==> src/rtl/button_evt_pkg.sv <==
// Shared types and constants for the button event master and its FIFO.
package button_evt_pkg;

  typedef enum logic [2:0] {
    INIT,
    IDLE,
    RD,
    CAP,
    CLR,
    PUSH
  } state_t;

  localparam logic [1:0] PIO_ADDR_DATA = 2'd0;
  localparam logic [1:0] PIO_ADDR_MASK = 2'd2;
  localparam logic [1:0] PIO_ADDR_EDGE = 2'd3;

  localparam logic [7:0] OVF_CNT_MAX = 8'hFF;

  function automatic logic [7:0] sat_inc8(input logic [7:0] value);
    return (value == OVF_CNT_MAX) ? value : value + 8'd1;
  endfunction

endpackage

==> src/rtl/button_evt_fifo.sv <==
// Small synchronous event FIFO; an extra pointer bit separates full from empty.
module button_evt_fifo
  import button_evt_pkg::*;
#(
  parameter int WIDTH = 2,
  parameter int DEPTH = 4
) (
  input  logic             clk,
  input  logic             reset_n,
  input  logic             push,
  input  logic [WIDTH-1:0] push_data,
  input  logic             pop,
  output logic [WIDTH-1:0] head,
  output logic             full,
  output logic             empty
);

  localparam int AW = $clog2(DEPTH);

  logic [WIDTH-1:0] mem [DEPTH];
  logic [AW:0]      wr_ptr;
  logic [AW:0]      rd_ptr;
  logic             do_push;
  logic             do_pop;

  // A push into a full FIFO is refused even when a pop happens alongside it.
  assign do_push = push && !full;
  assign do_pop  = pop && !empty;

  assign empty = (wr_ptr == rd_ptr);
  assign full  = (wr_ptr[AW] != rd_ptr[AW]) &&
                 (wr_ptr[AW-1:0] == rd_ptr[AW-1:0]);
  assign head  = mem[rd_ptr[AW-1:0]];

  always_ff @(posedge clk or negedge reset_n) begin
    if (!reset_n) begin
      wr_ptr <= '0;
      rd_ptr <= '0;
    end else begin
      if (do_push) wr_ptr <= wr_ptr + (AW+1)'(1);
      if (do_pop)  rd_ptr <= rd_ptr + (AW+1)'(1);
    end
  end

  always_ff @(posedge clk) begin
    if (do_push) mem[wr_ptr[AW-1:0]] <= push_data;
  end

endmodule

==> src/rtl/button_event_master.sv <==
// Avalon-MM initiator servicing the button PIO edge-capture register into an event stream.
// Optional BUTTON_EVT_OVF_CNT_EN adds an 8-bit saturating dropped-event counter.
module button_event_master
  import button_evt_pkg::*;
#(
  parameter int             WIDTH      = 2,
  parameter logic [WIDTH-1:0] MASK     = 2'b11,
  parameter int             FIFO_DEPTH = 4
) (
  input  logic             clk,
  input  logic             reset_n,
  input  logic             irq,
  output logic [1:0]       address,
  output logic             chipselect,
  output logic             write_n,
  output logic [31:0]      writedata,
  input  logic [31:0]      readdata,
  output logic             evt_valid,
  output logic [WIDTH-1:0] evt_data,
  input  logic             evt_ready,
  output logic             overflow
`ifdef BUTTON_EVT_OVF_CNT_EN
  ,
  output logic [7:0]       ovf_count
`endif
);

  state_t           state;
  logic [WIDTH-1:0] cap;
  logic             fifo_full;
  logic             fifo_empty;
  logic             push;
  logic             drop;
  logic             unused_readdata;

  assign unused_readdata = ^readdata[31:WIDTH];

  assign push = (state == PUSH) && (cap != '0) && !fifo_full;
  assign drop = (state == PUSH) && (cap != '0) &&  fifo_full;

  assign evt_valid = !fifo_empty;

  // Bus outputs are loaded on the edge that enters a state, so they line up
  // with the state they belong to; the INIT write shows up on the first cycle after reset.
  always_ff @(posedge clk or negedge reset_n) begin
    if (!reset_n) begin
      state      <= INIT;
      address    <= PIO_ADDR_DATA;
      chipselect <= 1'b0;
      write_n    <= 1'b1;
      writedata  <= '0;
      cap        <= '0;
      overflow   <= 1'b0;
    end else begin
      address    <= PIO_ADDR_DATA;
      chipselect <= 1'b0;
      write_n    <= 1'b1;
      writedata  <= '0;
      case (state)
        INIT: begin
          chipselect <= 1'b1;
          write_n    <= 1'b0;
          address    <= PIO_ADDR_MASK;
          writedata  <= 32'(MASK);
          state      <= IDLE;
        end
        IDLE: begin
          if (irq) begin
            chipselect <= 1'b1;
            address    <= PIO_ADDR_EDGE;
            state      <= RD;
          end
        end
        RD: begin
          state <= CAP;
        end
        CAP: begin
          cap        <= readdata[WIDTH-1:0];
          chipselect <= 1'b1;
          write_n    <= 1'b0;
          address    <= PIO_ADDR_EDGE;
          state      <= CLR;
        end
        CLR: begin
          state <= PUSH;
        end
        PUSH: begin
          if (drop) overflow <= 1'b1;
          state <= IDLE;
        end
        default: begin
          state <= INIT;
        end
      endcase
    end
  end

`ifdef BUTTON_EVT_OVF_CNT_EN
  always_ff @(posedge clk or negedge reset_n) begin
    if (!reset_n) begin
      ovf_count <= '0;
    end else if (drop) begin
      ovf_count <= sat_inc8(ovf_count);
    end
  end
`endif

  button_evt_fifo #(
    .WIDTH (WIDTH),
    .DEPTH (FIFO_DEPTH)
  ) u_fifo (
    .clk       (clk),
    .reset_n   (reset_n),
    .push      (push),
    .push_data (cap),
    .pop       (evt_ready),
    .head      (evt_data),
    .full      (fifo_full),
    .empty     (fifo_empty)
  );

endmodule

==> config.mk <==
export PLATFORM = asap7
export DESIGN_NAME = button_event_master
export DESIGN_NICKNAME = d
export VERILOG_FILES = /design/src/rtl/button_evt_pkg.sv /design/src/rtl/button_evt_fifo.sv /design/src/rtl/button_event_master.sv
export SDC_FILE = /design/constraint.sdc
export NUM_CORES = 1
export LEC_CHECK = 0
export ABC_AREA = 1
export BUFFER_PORTS_ARGS = -buffer_cell BUFx3_ASAP7_75t_R
export CAP_MARGIN = 20
export CELL_PAD_IN_SITES_DETAIL_PLACEMENT = 1
export CELL_PAD_IN_SITES_GLOBAL_PLACEMENT = 1
export CORE_UTILIZATION = 39
export CORNER = BC
export CTS_BUF_LIST = BUFx4_ASAP7_75t_R BUFx8_ASAP7_75t_R
export CTS_CLUSTER_SIZE = 14
export DETAILED_ROUTE_END_ITERATION = 12
export PLACE_DENSITY = 0.95
export SLEW_MARGIN = 30
export SYNTH_ARGS = -nofsm -noshare
export SYNTH_HDL_FRONTEND = slang
export SYNTH_HIERARCHICAL = 1
export SYNTH_MINIMUM_KEEP_SIZE = 0
export SYNTH_SLANG_ARGS = --single-unit
==> constraint.sdc <==
# times in ps, capacitances in fF
create_clock -name clk -period 250 [get_ports clk]
set_input_delay 37.5 -clock clk [delete_from_list [all_inputs] [get_ports clk]]
set_output_delay 37.5 -clock clk [all_outputs]
set_load 2 [all_outputs]
**Word-level counts from Yosys, hierarchy flattened**

Memories as Yosys holds them, arrays and structs flattened.
Index checks and enable logic that the tools add are counted.

- $add $sub $neg: 2
- Equality and inequality tests: 9
- Mux-type cells: 10
- Reductions and logical operators: 13

Operators with widths:

| cell | number |
|---|---|
| 3-bit one-hot mux with 5 select lines | 1 |
| 3-bit by 1-bit adder with 3-bit output (second input constant) | 2 |
| 3-bit by 2-bit equality test with 1-bit output (second input constant) | 2 |
| 3-bit equality test (second input constant) | 2 |
| 1-bit logical AND | 6 |
| 2-bit one-hot mux with 3 select lines | 1 |
| 1-bit 2-to-1 mux | 4 |
| 2-bit 2-to-1 mux | 2 |
| 2-bit OR reduction | 2 |
| 3-bit by 1-bit equality test with 1-bit output (second input constant) | 1 |
| 3-bit equality test | 1 |
| 3-bit logical NOT | 1 |
| 3-bit 2-to-1 mux | 1 |
| 2-bit equality test | 1 |
| 1-bit logical NOT | 2 |
| 2-bit inequality test (second input constant) | 1 |
| 1-bit one-hot mux with 2 select lines | 1 |
| 2-bit AND reduction | 1 |
| 2-bit nonzero test | 1 |
| 1-bit inequality test | 1 |

- Register bits: 48
- RAM bits: 8
- Bits of input ports: 36
- Output and inout port bits: 40
- Word-level logic and storage cells: 44
- Memories: 1

Memories:

| name | depth | width | rd ports | clocked after Yosys merged registers in | wr ports | line | RTL |
|---|---|---|---|---|---|---|---|
| u_fifo.mem | 4 | 2 | 1 | 0 | 1 | button_evt_fifo.sv:20 | `logic [WIDTH-1:0] mem [DEPTH];` |

**Longest topological paths before layout**

Gate-level depths: netlist of the first run.

- Word-level depth: 7
- Gate-level depth with buffers: 10
- Gate-level depth less buffers: 8

**Hierarchy**

The synthesis of the first run kept the hierarchy.

By module, submodules not included:

| module | times used | cells each | area each (um^2) | sequential area each (um^2) |
|---|---|---|---|---|
| button_evt_fifo | 1 | 104 | 14.507 | 4.607 |
| button_event_master | 1 | 78 | 9.492 | 3.791 |

**Least setup slack after synthesis of the first run**

No wires, ideal clock.

- Path kind: reg2reg
- Start point: register u_fifo.rd_ptr[1]
- End point: memory u_fifo.mem[2][1]
- Setup time: 15.4 ps
- Data arrival time: 177.9 ps
- Required time: 234.6 ps
- Setup slack: 56.7 ps
- Cell stages (with the launch flop): 10
- Path buffers: 1
- Clock period less this slack: 193.3 ps
- Path through: DFFASRHQNx1 > XNOR2x1 > NAND2x2 > NOR2x1 > NOR2x1 > INVx1 > AOI21x1 > BUFx6f > NAND3x1 > NAND2x2

- Cells in the longest elaborated chain, start to end: 7

Ends and longest elaborated chain:

| element | line | RTL |
|---|---|---|
| start, declared | button_evt_fifo.sv:22 | `logic [AW:0] rd_ptr;` |
| start signal, assigned | button_evt_fifo.sv:41 | `if (do_pop) rd_ptr <= rd_ptr + (AW+1)'(1);` |
| 2-bit equality test | button_evt_fifo.sv:32 | `(wr_ptr[AW-1:0] == rd_ptr[AW-1:0]);` |
| 1-bit logical AND | button_evt_fifo.sv:31 | `assign full = (wr_ptr[AW] != rd_ptr[AW]) &&` |
| named net fifo_full | button_event_master.sv:30 | `logic fifo_full;` |
| 1-bit logical NOT | button_event_master.sv:38 | `assign push = (state == PUSH) && (cap != '0) && !fifo_full;` |
| 1-bit logical AND | button_event_master.sv:38 |  |
| named net push | button_event_master.sv:32 | `logic push;` |
| 1-bit logical AND | button_evt_fifo.sv:27 | `assign do_push = push && !full;` |
| 1-bit 2-to-1 mux | button_evt_fifo.sv:46 | `if (do_push) mem[wr_ptr[AW-1:0]] <= push_data;` |
| 1-bit 2-to-1 mux (not written as such) | button_evt_fifo.sv:46 |  |
| end, declared | button_evt_fifo.sv:20 |  |

The timed path passes the listed nets, and every way through them passes these cells.

**Worst setup path in the final report of the first run**

- Start point: register u_fifo.rd_ptr[1]
- End point: register u_fifo.wr_ptr[0]

- Cells in the longest elaborated chain, start to end: 5

Ends and longest elaborated chain:

| element | line | RTL |
|---|---|---|
| 2-bit equality test | button_evt_fifo.sv:32 |  |
| 1-bit logical AND | button_evt_fifo.sv:31 |  |
| named net fifo_full | button_event_master.sv:30 |  |
| 1-bit logical NOT | button_event_master.sv:38 |  |
| 1-bit logical AND | button_event_master.sv:38 |  |
| named net push | button_event_master.sv:32 |  |
| 1-bit logical AND | button_evt_fifo.sv:27 |  |
| end signal, assigned | button_evt_fifo.sv:40 | `if (do_push) wr_ptr <= wr_ptr + (AW+1)'(1);` |
| end, declared | button_evt_fifo.sv:21 | `logic [AW:0] wr_ptr;` |

The timed path passes the listed nets, and every way through them passes these cells.
A chain may end at the register's enable or synchronous reset.

==> metrics.txt, run 1 <==
# TYPE chip_impl_metric gauge
chip_impl_info{name="synthTopCellsByCount",value="BUFx2_ASAP7_75t_R, INVx1_ASAP7_75t_R, DFFASRHQNx1_ASAP7_75t_R"} 1
chip_impl_metric{name="complex_gate_fraction_of_the_synthesized_area",unit=""} 0.128
chip_impl_info{name="critical_setup_path_kind",value="register to register"} 1
chip_impl_metric{name="detail_route.wl_per_cell",unit="um"} 1.41
chip_impl_metric{name="finalHoldViolations",unit=""} 0
chip_impl_info{name="synthMostInstantiatedCell",value="BUFx2_ASAP7_75t_R"} 1
chip_impl_metric{name="place.port_buffers",unit=""} 15
chip_impl_metric{name="worst_setup_hold_path_clk_slew",unit="ps"} 20
chip_impl_metric{name="final-max-slew-violation-count",unit=""} 0
chip_impl_metric{name="synth_top_area_share",unit=""} 0.253
chip_impl_info{name="worstSetupStartpointType",value="register"} 1
chip_impl_metric{name="worst_slew_margin_rel",unit=""} 0.700
chip_impl_metric{name="yosysUniqueCellTypes",unit=""} 28
chip_impl_metric{name="area_overhead_vs_synth",unit="%"} 10.4
chip_impl_metric{name="pwr-share-comb",unit=""} 0.603
chip_impl_metric{name="layout-drive-gt1-share",unit=""} 0.261
chip_impl_metric{name="total_wirelength_of_the_detailed_routed_design",unit="um"} 377
chip_impl_metric{name="final_hpwl_from_detailed_placement",unit="um"} 321
chip_impl_metric{name="hold-worst-slack",unit="ps"} 6.32
chip_impl_metric{name="postCtsSetupBuffers",unit=""} 0
chip_impl_metric{name="path_max_fanout",unit=""} 11
chip_impl_metric{name="final_estimated_routing_congestion_in_global_placement",unit=""} 0.512
chip_impl_metric{name="yosys.area_share.simple",unit=""} 0.251
chip_impl_metric{name="syn-instance-count",unit=""} 182
chip_impl_metric{name="synth-async-reset-ratio",unit=""} 0.667
chip_impl_info{name="clock_tree.root_cell",value="BUFx4_ASAP7_75t_R"} 1
chip_impl_metric{name="design.portCount",unit=""} 76
chip_impl_metric{name="clock_path_buffers",unit=""} 2
chip_impl_metric{name="setup_viol",unit=""} 0
chip_impl_metric{name="finalCoreUtilization",unit=""} 0.451
chip_impl_metric{name="initial_utilization",unit=""} 0.408
chip_impl_metric{name="p_leak",unit="nW"} 13.1
chip_impl_info{name="outcome",value="completed"} 1
chip_impl_metric{name="cts.sinks",unit=""} 24
chip_impl_metric{name="worst_r2r_path_depth",unit=""} 6
chip_impl_metric{name="maxCapViolCount",unit=""} 0
chip_impl_metric{name="drtIter0Drc",unit=""} 46
chip_impl_metric{name="worstPathRequired",unit="ps"} 279
chip_impl_metric{name="antennaDiodeCount",unit=""} 0
chip_impl_metric{name="clockPowerShare",unit=""} 0.082
chip_impl_info{name="hp-class",value="primary input to async pin"} 1
chip_impl_info{name="endpoint_kind",value="register"} 1
chip_impl_metric{name="yosys_warnings",unit=""} 33
chip_impl_metric{name="average_footprint_of_a_synthesized_cell",unit="sq um"} 0.132
chip_impl_metric{name="fin_skew",unit="ps"} 2.37
chip_impl_metric{name="dieHeight",unit="um"} 9.84
chip_impl_info{name="worst_r2r_startpoint",value="u_fifo/rd_ptr[1]$_DFFE_PN0P_"} 1
chip_impl_metric{name="drc_errors",unit=""} 0
chip_impl_metric{name="max_freq",unit="MHz"} 4600
chip_impl_metric{name="grt_overflow_total",unit=""} 0
chip_impl_metric{name="irDropWorstVdd",unit="mV"} 6.90
chip_impl_metric{name="power.switching_fraction",unit=""} 0.468
chip_impl_metric{name="synth_xor_area_frac",unit=""} 0.0699
chip_impl_metric{name="grt_pass1_wl",unit="um"} 632
chip_impl_info{name="synth_area_leaders",value="DFFASRHQNx1_ASAP7_75t_R, BUFx2_ASAP7_75t_R, DFFHQNx1_ASAP7_75t_R, NAND3x1_ASAP7_75t_R, NAND2x2_ASAP7_75t_R"} 1
chip_impl_info{name="worst_r2r_endpoint",value="u_fifo/wr_ptr[0]$_DFFE_PN0P_"} 1
chip_impl_metric{name="total_die_area",unit="sq um"} 96.9
chip_impl_metric{name="layout_min_cycle_time",unit="ps"} 217
chip_impl_info{name="combinational_family_with_the_most_area_after_synthesis",value="simple AND/OR/NAND/NOR gates"} 1
chip_impl_metric{name="data_arrival_time_of_the_critical_path",unit="ps"} 247
chip_impl_metric{name="track_usage",unit=""} 0.0513
chip_impl_metric{name="post_layout_nonfiller_instances",unit=""} 267
chip_impl_info{name="dominantRegCellSynth",value="DFFASRHQNx1_ASAP7_75t_R"} 1
chip_impl_metric{name="netlist_area",unit="sq um"} 24.0
chip_impl_metric{name="internal_power",unit="W"} 0.000505
chip_impl_metric{name="drt_first_pass_iters",unit=""} 3
chip_impl_metric{name="route.antenna.remaining_nets",unit=""} 0
chip_impl_metric{name="row_cnt",unit=""} 28
chip_impl_metric{name="first_global_vias",unit=""} 1408
chip_impl_metric{name="fp.dieW",unit="um"} 9.84
chip_impl_metric{name="finalSetupTns",unit="ps"} 0
chip_impl_metric{name="power.density",unit="mW/mm^2"} 35900
chip_impl_info{name="synth_largest_area_cell",value="DFFASRHQNx1_ASAP7_75t_R"} 1
chip_impl_metric{name="maximum_number_of_pins_on_one_net_before_global_route_repair",unit=""} 17
chip_impl_info{name="setup_repair_after_global_routing_missed_its_margin",value="no"} 1
chip_impl_metric{name="synth-seq-area-share",unit=""} 0.350
chip_impl_metric{name="vias_per_cell",unit=""} 4.88
chip_impl_info{name="tritoncts_clock_tree",value="built"} 1
chip_impl_metric{name="placeableCoreArea",unit="sq um"} 58.8
chip_impl_metric{name="worst-r2r-setup-slack",unit="ps"} 33
chip_impl_metric{name="transition_at_the_pin_with_the_smallest_max_transition_slack",unit="ps"} 95.9
chip_impl_metric{name="net_count_final",unit=""} 248
chip_impl_metric{name="placed_cells",unit=""} 262
chip_impl_metric{name="seqPwrFrac",unit=""} 0.315
chip_impl_metric{name="fin_crit_sh",unit=""} 0.870
chip_impl_metric{name="total_switching_power",unit="W"} 0.000445
chip_impl_metric{name="synth_fa_ha_area_frac",unit=""} 0
chip_impl_metric{name="cts-htree-levels",unit=""} 1
chip_impl_metric{name="ys_seq_elements",unit=""} 24
chip_impl_metric{name="vias",unit=""} 1304
chip_impl_metric{name="clock_latency",unit="ps"} 41
chip_impl_metric{name="cts_inserted_buffers",unit=""} 3
[what timing repair did]
item	in CTS	in global routing
endpoints found under the hold margin	16	0
resized for setup	0	0
endpoints found under the setup margin	0	0
hold buffers	1	0
[layout by cell type, fill, tap and decap left out, types with 4 or more instances in the layout]
master,count
TIELOx1_ASAP7_75t_R,30
INVx1_ASAP7_75t_R,27
BUFx3_ASAP7_75t_R,20
DFFASRHQNx1_ASAP7_75t_R,16
TIEHIx1_ASAP7_75t_R,16
OAI21x1_ASAP7_75t_R,15
NOR2x1_ASAP7_75t_R,13
NAND2x2_ASAP7_75t_R,12
NAND3x1_ASAP7_75t_R,11
DFFHQNx1_ASAP7_75t_R,8
NOR2x2_ASAP7_75t_R,4
AOI21x1_ASAP7_75t_R,4
[power by group through the flow]
stage | clock, W | sequential [W] | combinational [W]
4_1_cts | 0.0000798 | 0.000300 | 0.000577
6_report | 0.0000782 | 0.000299 | 0.000574
3_5_place_dp | 0 | 0.000305 | 0.000575
2_1_floorplan | 0 | 0.000300 | 0.000519
3_3_place_gp | 0 | 0.000302 | 0.000559
5_1_grt | 0.0000838 | 0.000303 | 0.000599
[kinds of logic (layout without fill, tap and decap cells)]
group                  Yosys count  in the layout
XOR/XNOR                        10             10
buffers and inverters           70             56
other                            3             46
flip-flops                      24             24
AO/OA/AOI/OAI                   26             26
AND/OR/NAND/NOR                 49             49
[area by class of cell]
class,count,area (sq um)
clock inverters,1,0.0729
multi-input cells,85,10.8
clock buffers,3,0.306
fillers,406,32.3
inverters,31,1.50
repair buffers,21,1.82
well taps,56,1.63
flip-flops and latches,24,8.40
tie cells,46,2.01
[per-layer routing]
| layer | GRT usage | routed length [um] |
|---|---|---|
| M7 | 0 | 0 |
| M6 | 0 | 0 |
| M5 | 0.0256 | 23 |
| M4 | 0.0117 | 22 |
| M3 | 0.111 | 201 |
| M2 | 0.100 | 128 |
[flip-flops by register name, summed over array words and instances (netlist names)]
| signal | flops |
|---|---|
| address | 2 |
| cap | 2 |
| overflow | 1 |
| state | 3 |
| u_fifo/mem | 8 |
| u_fifo/rd_ptr | 3 |
| u_fifo/wr_ptr | 3 |
| write_n | 1 |
| writedata | 1 |
[worst max-delay path by stage]
stage | start | end | slack (ps) | depth (start not counted)
after floorplan | u_fifo/rd_ptr[1]$_DFFE_PN0P_ | u_fifo/mem[2][1]$_DFFE_PP_ | 57 | 9
after detailed placement | u_fifo/rd_ptr[1]$_DFFE_PN0P_ | u_fifo/wr_ptr[0]$_DFFE_PN0P_ | 35 | 6
final | u_fifo/rd_ptr[1]$_DFFE_PN0P_ | u_fifo/wr_ptr[0]$_DFFE_PN0P_ | 33 | 6
after CTS | u_fifo/rd_ptr[1]$_DFFE_PN0P_ | evt_data[0] | 32 | 4
after global placement | u_fifo/rd_ptr[1]$_DFFE_PN0P_ | u_fifo/wr_ptr[0]$_DFFE_PN0P_ | 37 | 6
after global routing | u_fifo/rd_ptr[1]$_DFFE_PN0P_ | u_fifo/wr_ptr[0]$_DFFE_PN0P_ | 25 | 6
[worst max-delay path, cell delays in order (launching register included)]
cell                     delay (ps)
DFFASRHQNx1_ASAP7_75t_R          64
XNOR2x1_ASAP7_75t_R              26
NAND2x2_ASAP7_75t_R              14
NOR2x1_ASAP7_75t_R               13
NOR2x1_ASAP7_75t_R               13
OAI21x1_ASAP7_75t_R              37
XOR2x2_ASAP7_75t_R               35
[through the flow]
stage	area, sq um	power (W)	setup WS (ps)
4_1_cts	26.5	0.000957	32.1
6_report	26.5	0.000951	32.5
5_1_grt	26.5	0.000986	25.5
3_5_place_dp	26.1	0.000879	35.2
2_1_floorplan	25.9	0.000818	56.7
3_3_place_gp	26.1	0.000862	37.0
Power figures use the tool's default switching activity.
==> run 2: changes to the inputs <==
--- a/config.mk
+++ b/config.mk
@@ -15,6 +15,7 @@
 export CTS_BUF_LIST = BUFx4_ASAP7_75t_R BUFx8_ASAP7_75t_R
 export CTS_CLUSTER_SIZE = 14
 export DETAILED_ROUTE_END_ITERATION = 12
+export GPL_ROUTABILITY_DRIVEN = 0
 export PLACE_DENSITY = 0.95
 export SLEW_MARGIN = 30
 export SYNTH_ARGS = -nofsm -noshare
==> constraint.sdc (replaced) <==
# times in ps, capacitances in fF
create_clock -name clk -period 220 [get_ports clk]
set_input_delay 33 -clock clk [delete_from_list [all_inputs] [get_ports clk]]
set_output_delay 33 -clock clk [all_outputs]
set_load 2 [all_outputs]
==> run 2 against run 1 <==
Net effect:
- sequential cell count did not move
- worst hold slack got worse by 4.9 ps
- wire length increased by 3.7%
- clock power increased by 12%
- critical path depth decreased by 1
- combinational power is 18% higher
- clock skew rose by 0.20 ps
- via count increased by 4.2%
- non-clock buffer count up 4
- utilization rose by 0.69 points
- register-to-register slack worse by 9.9 ps
- largest power group unchanged
==> metrics.txt, run 2 (synthesized netlist as in run 1, its figures left out) <==
# TYPE chip_impl_metric gauge
chip_impl_info{name="outcome",value="completed"} 1
chip_impl_metric{name="postLayoutCellArea",unit="sq um"} 26.9
chip_impl_metric{name="fp.dieW",unit="um"} 9.84
chip_impl_info{name="worstSetupStartpointType",value="register"} 1
chip_impl_metric{name="finalHoldViolations",unit=""} 0
chip_impl_metric{name="row_cnt",unit=""} 28
chip_impl_metric{name="clock_latency",unit="ps"} 41
chip_impl_metric{name="antennaDiodeCount",unit=""} 0
chip_impl_metric{name="cts_resized",unit=""} 0
chip_impl_metric{name="largest_reg_flops",unit=""} 8
chip_impl_metric{name="layout-drive-gt1-share",unit=""} 0.274
chip_impl_metric{name="path_max_fanout",unit=""} 9
chip_impl_metric{name="layout_min_cycle_time",unit="ps"} 212
chip_impl_metric{name="area_overhead_vs_synth",unit="%"} 12.1
chip_impl_metric{name="irDropWorstVdd",unit="mV"} 5.93
chip_impl_metric{name="total_wirelength_of_the_detailed_routed_design",unit="um"} 391
chip_impl_info{name="clock_tree.root_cell",value="BUFx4_ASAP7_75t_R"} 1
chip_impl_info{name="tritoncts_clock_tree",value="built"} 1
chip_impl_metric{name="setup_viol",unit=""} 0
chip_impl_metric{name="finalSetupTns",unit="ps"} 0
chip_impl_metric{name="transition_at_the_pin_with_the_smallest_max_transition_slack",unit="ps"} 52.9
chip_impl_metric{name="data_arrival_time_of_the_critical_path",unit="ps"} 179
chip_impl_metric{name="power.density",unit="mW/mm^2"} 40700
chip_impl_metric{name="clock_path_buffers",unit=""} 2
chip_impl_info{name="hp-class",value="primary input to async pin"} 1
chip_impl_metric{name="track_usage",unit=""} 0.0518
chip_impl_metric{name="cts.sinks",unit=""} 24
chip_impl_metric{name="initial_utilization",unit=""} 0.408
chip_impl_metric{name="vias_per_cell",unit=""} 5.01
chip_impl_metric{name="fin_skew",unit="ps"} 2.57
chip_impl_metric{name="maxCapViolCount",unit=""} 0
chip_impl_metric{name="route.antenna.remaining_nets",unit=""} 0
chip_impl_info{name="mostFrequentLayoutCells",value="TIELOx1_ASAP7_75t_R, INVx1_ASAP7_75t_R, BUFx3_ASAP7_75t_R, DFFASRHQNx1_ASAP7_75t_R, TIEHIx1_ASAP7_75t_R"} 1
chip_impl_metric{name="dieHeight",unit="um"} 9.84
chip_impl_info{name="layout_commonest_cell",value="TIELOx1_ASAP7_75t_R"} 1
chip_impl_metric{name="placeableCoreArea",unit="sq um"} 58.8
chip_impl_metric{name="postCtsSetupBuffers",unit=""} 0
chip_impl_metric{name="design.portCount",unit=""} 76
chip_impl_metric{name="cts_hold_buffers",unit=""} 1
chip_impl_metric{name="worst_setup_hold_path_clk_slew",unit="ps"} 20
chip_impl_metric{name="grt_pass1_wl",unit="um"} 642
chip_impl_metric{name="final_hpwl_from_detailed_placement",unit="um"} 338
chip_impl_metric{name="detail_route.wl_per_cell",unit="um"} 1.44
chip_impl_metric{name="maximum_number_of_pins_on_one_net_before_global_route_repair",unit=""} 17
chip_impl_metric{name="final-max-slew-violation-count",unit=""} 0
chip_impl_metric{name="place.port_buffers",unit=""} 15
chip_impl_metric{name="grt_overflow_total",unit=""} 0
chip_impl_metric{name="first_global_vias",unit=""} 1417
chip_impl_metric{name="placed_cell_area",unit="sq um"} 26.5
chip_impl_metric{name="net_count_final",unit=""} 252
chip_impl_metric{name="vias",unit=""} 1359
chip_impl_metric{name="cts_inserted_buffers",unit=""} 3
chip_impl_metric{name="max_freq",unit="MHz"} 4710
chip_impl_info{name="endpoint_kind",value="primary output"} 1
chip_impl_metric{name="total_die_area",unit="sq um"} 96.9
chip_impl_metric{name="fin_crit_sh",unit=""} 0.965
chip_impl_info{name="setup_repair_after_global_routing_missed_its_margin",value="no"} 1
chip_impl_metric{name="worstPathRequired",unit="ps"} 187
chip_impl_metric{name="drc_errors",unit=""} 0
chip_impl_metric{name="p_leak",unit="nW"} 13.7
chip_impl_metric{name="drt_first_pass_iters",unit=""} 3
chip_impl_info{name="critical_setup_path_kind",value="register to primary output"} 1
chip_impl_metric{name="worst_slew_margin_rel",unit=""} 0.835
chip_impl_metric{name="cts-htree-levels",unit=""} 1
chip_impl_metric{name="drtIter0Drc",unit=""} 23
==> run 2: cell types whose count changed in the layout (fill, tap and decap cells not counted), sizes merged <==
| cell | delta |
|---|---|
| BUF | +4 |
==> run 2: where the power goes <==
group,switching [W],internal (W)
logic,0.000398,0.000280
clock network,0.0000522,0.0000354
registers,0.0000580,0.000271
==> run 2: stage by stage <==
| step | hold slack, ps | cells | utilization | total power [W] | worst slack (ps) |
|---|---|---|---|---|---|
| global placement | 37.2 | 266 | 0.450 | 0.000996 | 26.2 |
| finish | 1.41 | 271 | 0.458 | 0.00109 | 7.80 |
| detailed placement | 37.1 | 266 | 0.450 | 0.00102 | 21.1 |
| global route | 2.03 | 271 | 0.458 | 0.00113 | 2.55 |
| floorplan | 7.21 | 225 | - | 0.000930 | 26.7 |
| CTS | 1.57 | 271 | 0.458 | 0.00110 | 7.30 |
==> run 2: cell type report <==
cell class / instances / area [sq um]
repair buffers: 25 / 2.23
tie cells: 46 / 2.01
flip-flops and latches: 24 / 8.40
inverters: 31 / 1.50
well taps: 56 / 1.63
clock buffers: 3 / 0.306
clock inverters: 1 / 0.0729
multi-input cells: 85 / 10.8
fillers: 387 / 31.9
==> run 2: layer usage <==
metal	vias up	global-route usage	wire length [um]
M1	531	-	-
M2	737	0.0971	134
M3	62	0.117	214
M4	29	0.0108	21
M5	0	0.0256	20
M6	0	0	0
M7	-	0	0
==> run 2: worst paths after layout <==
check / from / endpoint / slack, ps / cells past startpoint
max in group asynchronous: reset_n / write_n$_DFF_PN1_ / 195 / 2
min: reset_n / state[1]$_DFFE_PN0P_ / 1 / 2
max reg2reg: u_fifo/rd_ptr[2]$_DFFE_PN0P_ / u_fifo/mem[2][0]$_DFFE_PP_ / 23 / 9
min reg2reg: overflow$_DFFE_PN0P_ / overflow$_DFFE_PN0P_ / 39 / 1
max: u_fifo/rd_ptr[0]$_DFFE_PN0P_ / evt_data[0] / 8 / 5
min in group clk: readdata[0] / cap[0]$_DFFE_PN0P_ / 5 / 3
==> run 2: worst max-delay path: stages, from the launching register on <==
cell	delay, ps
DFFASRHQNx1_ASAP7_75t_R	50
BUFx3_ASAP7_75t_R	25
NOR2x1_ASAP7_75t_R	10
AO21x1_ASAP7_75t_R	17
AO221x1_ASAP7_75t_R	21
BUFx3_ASAP7_75t_R	14
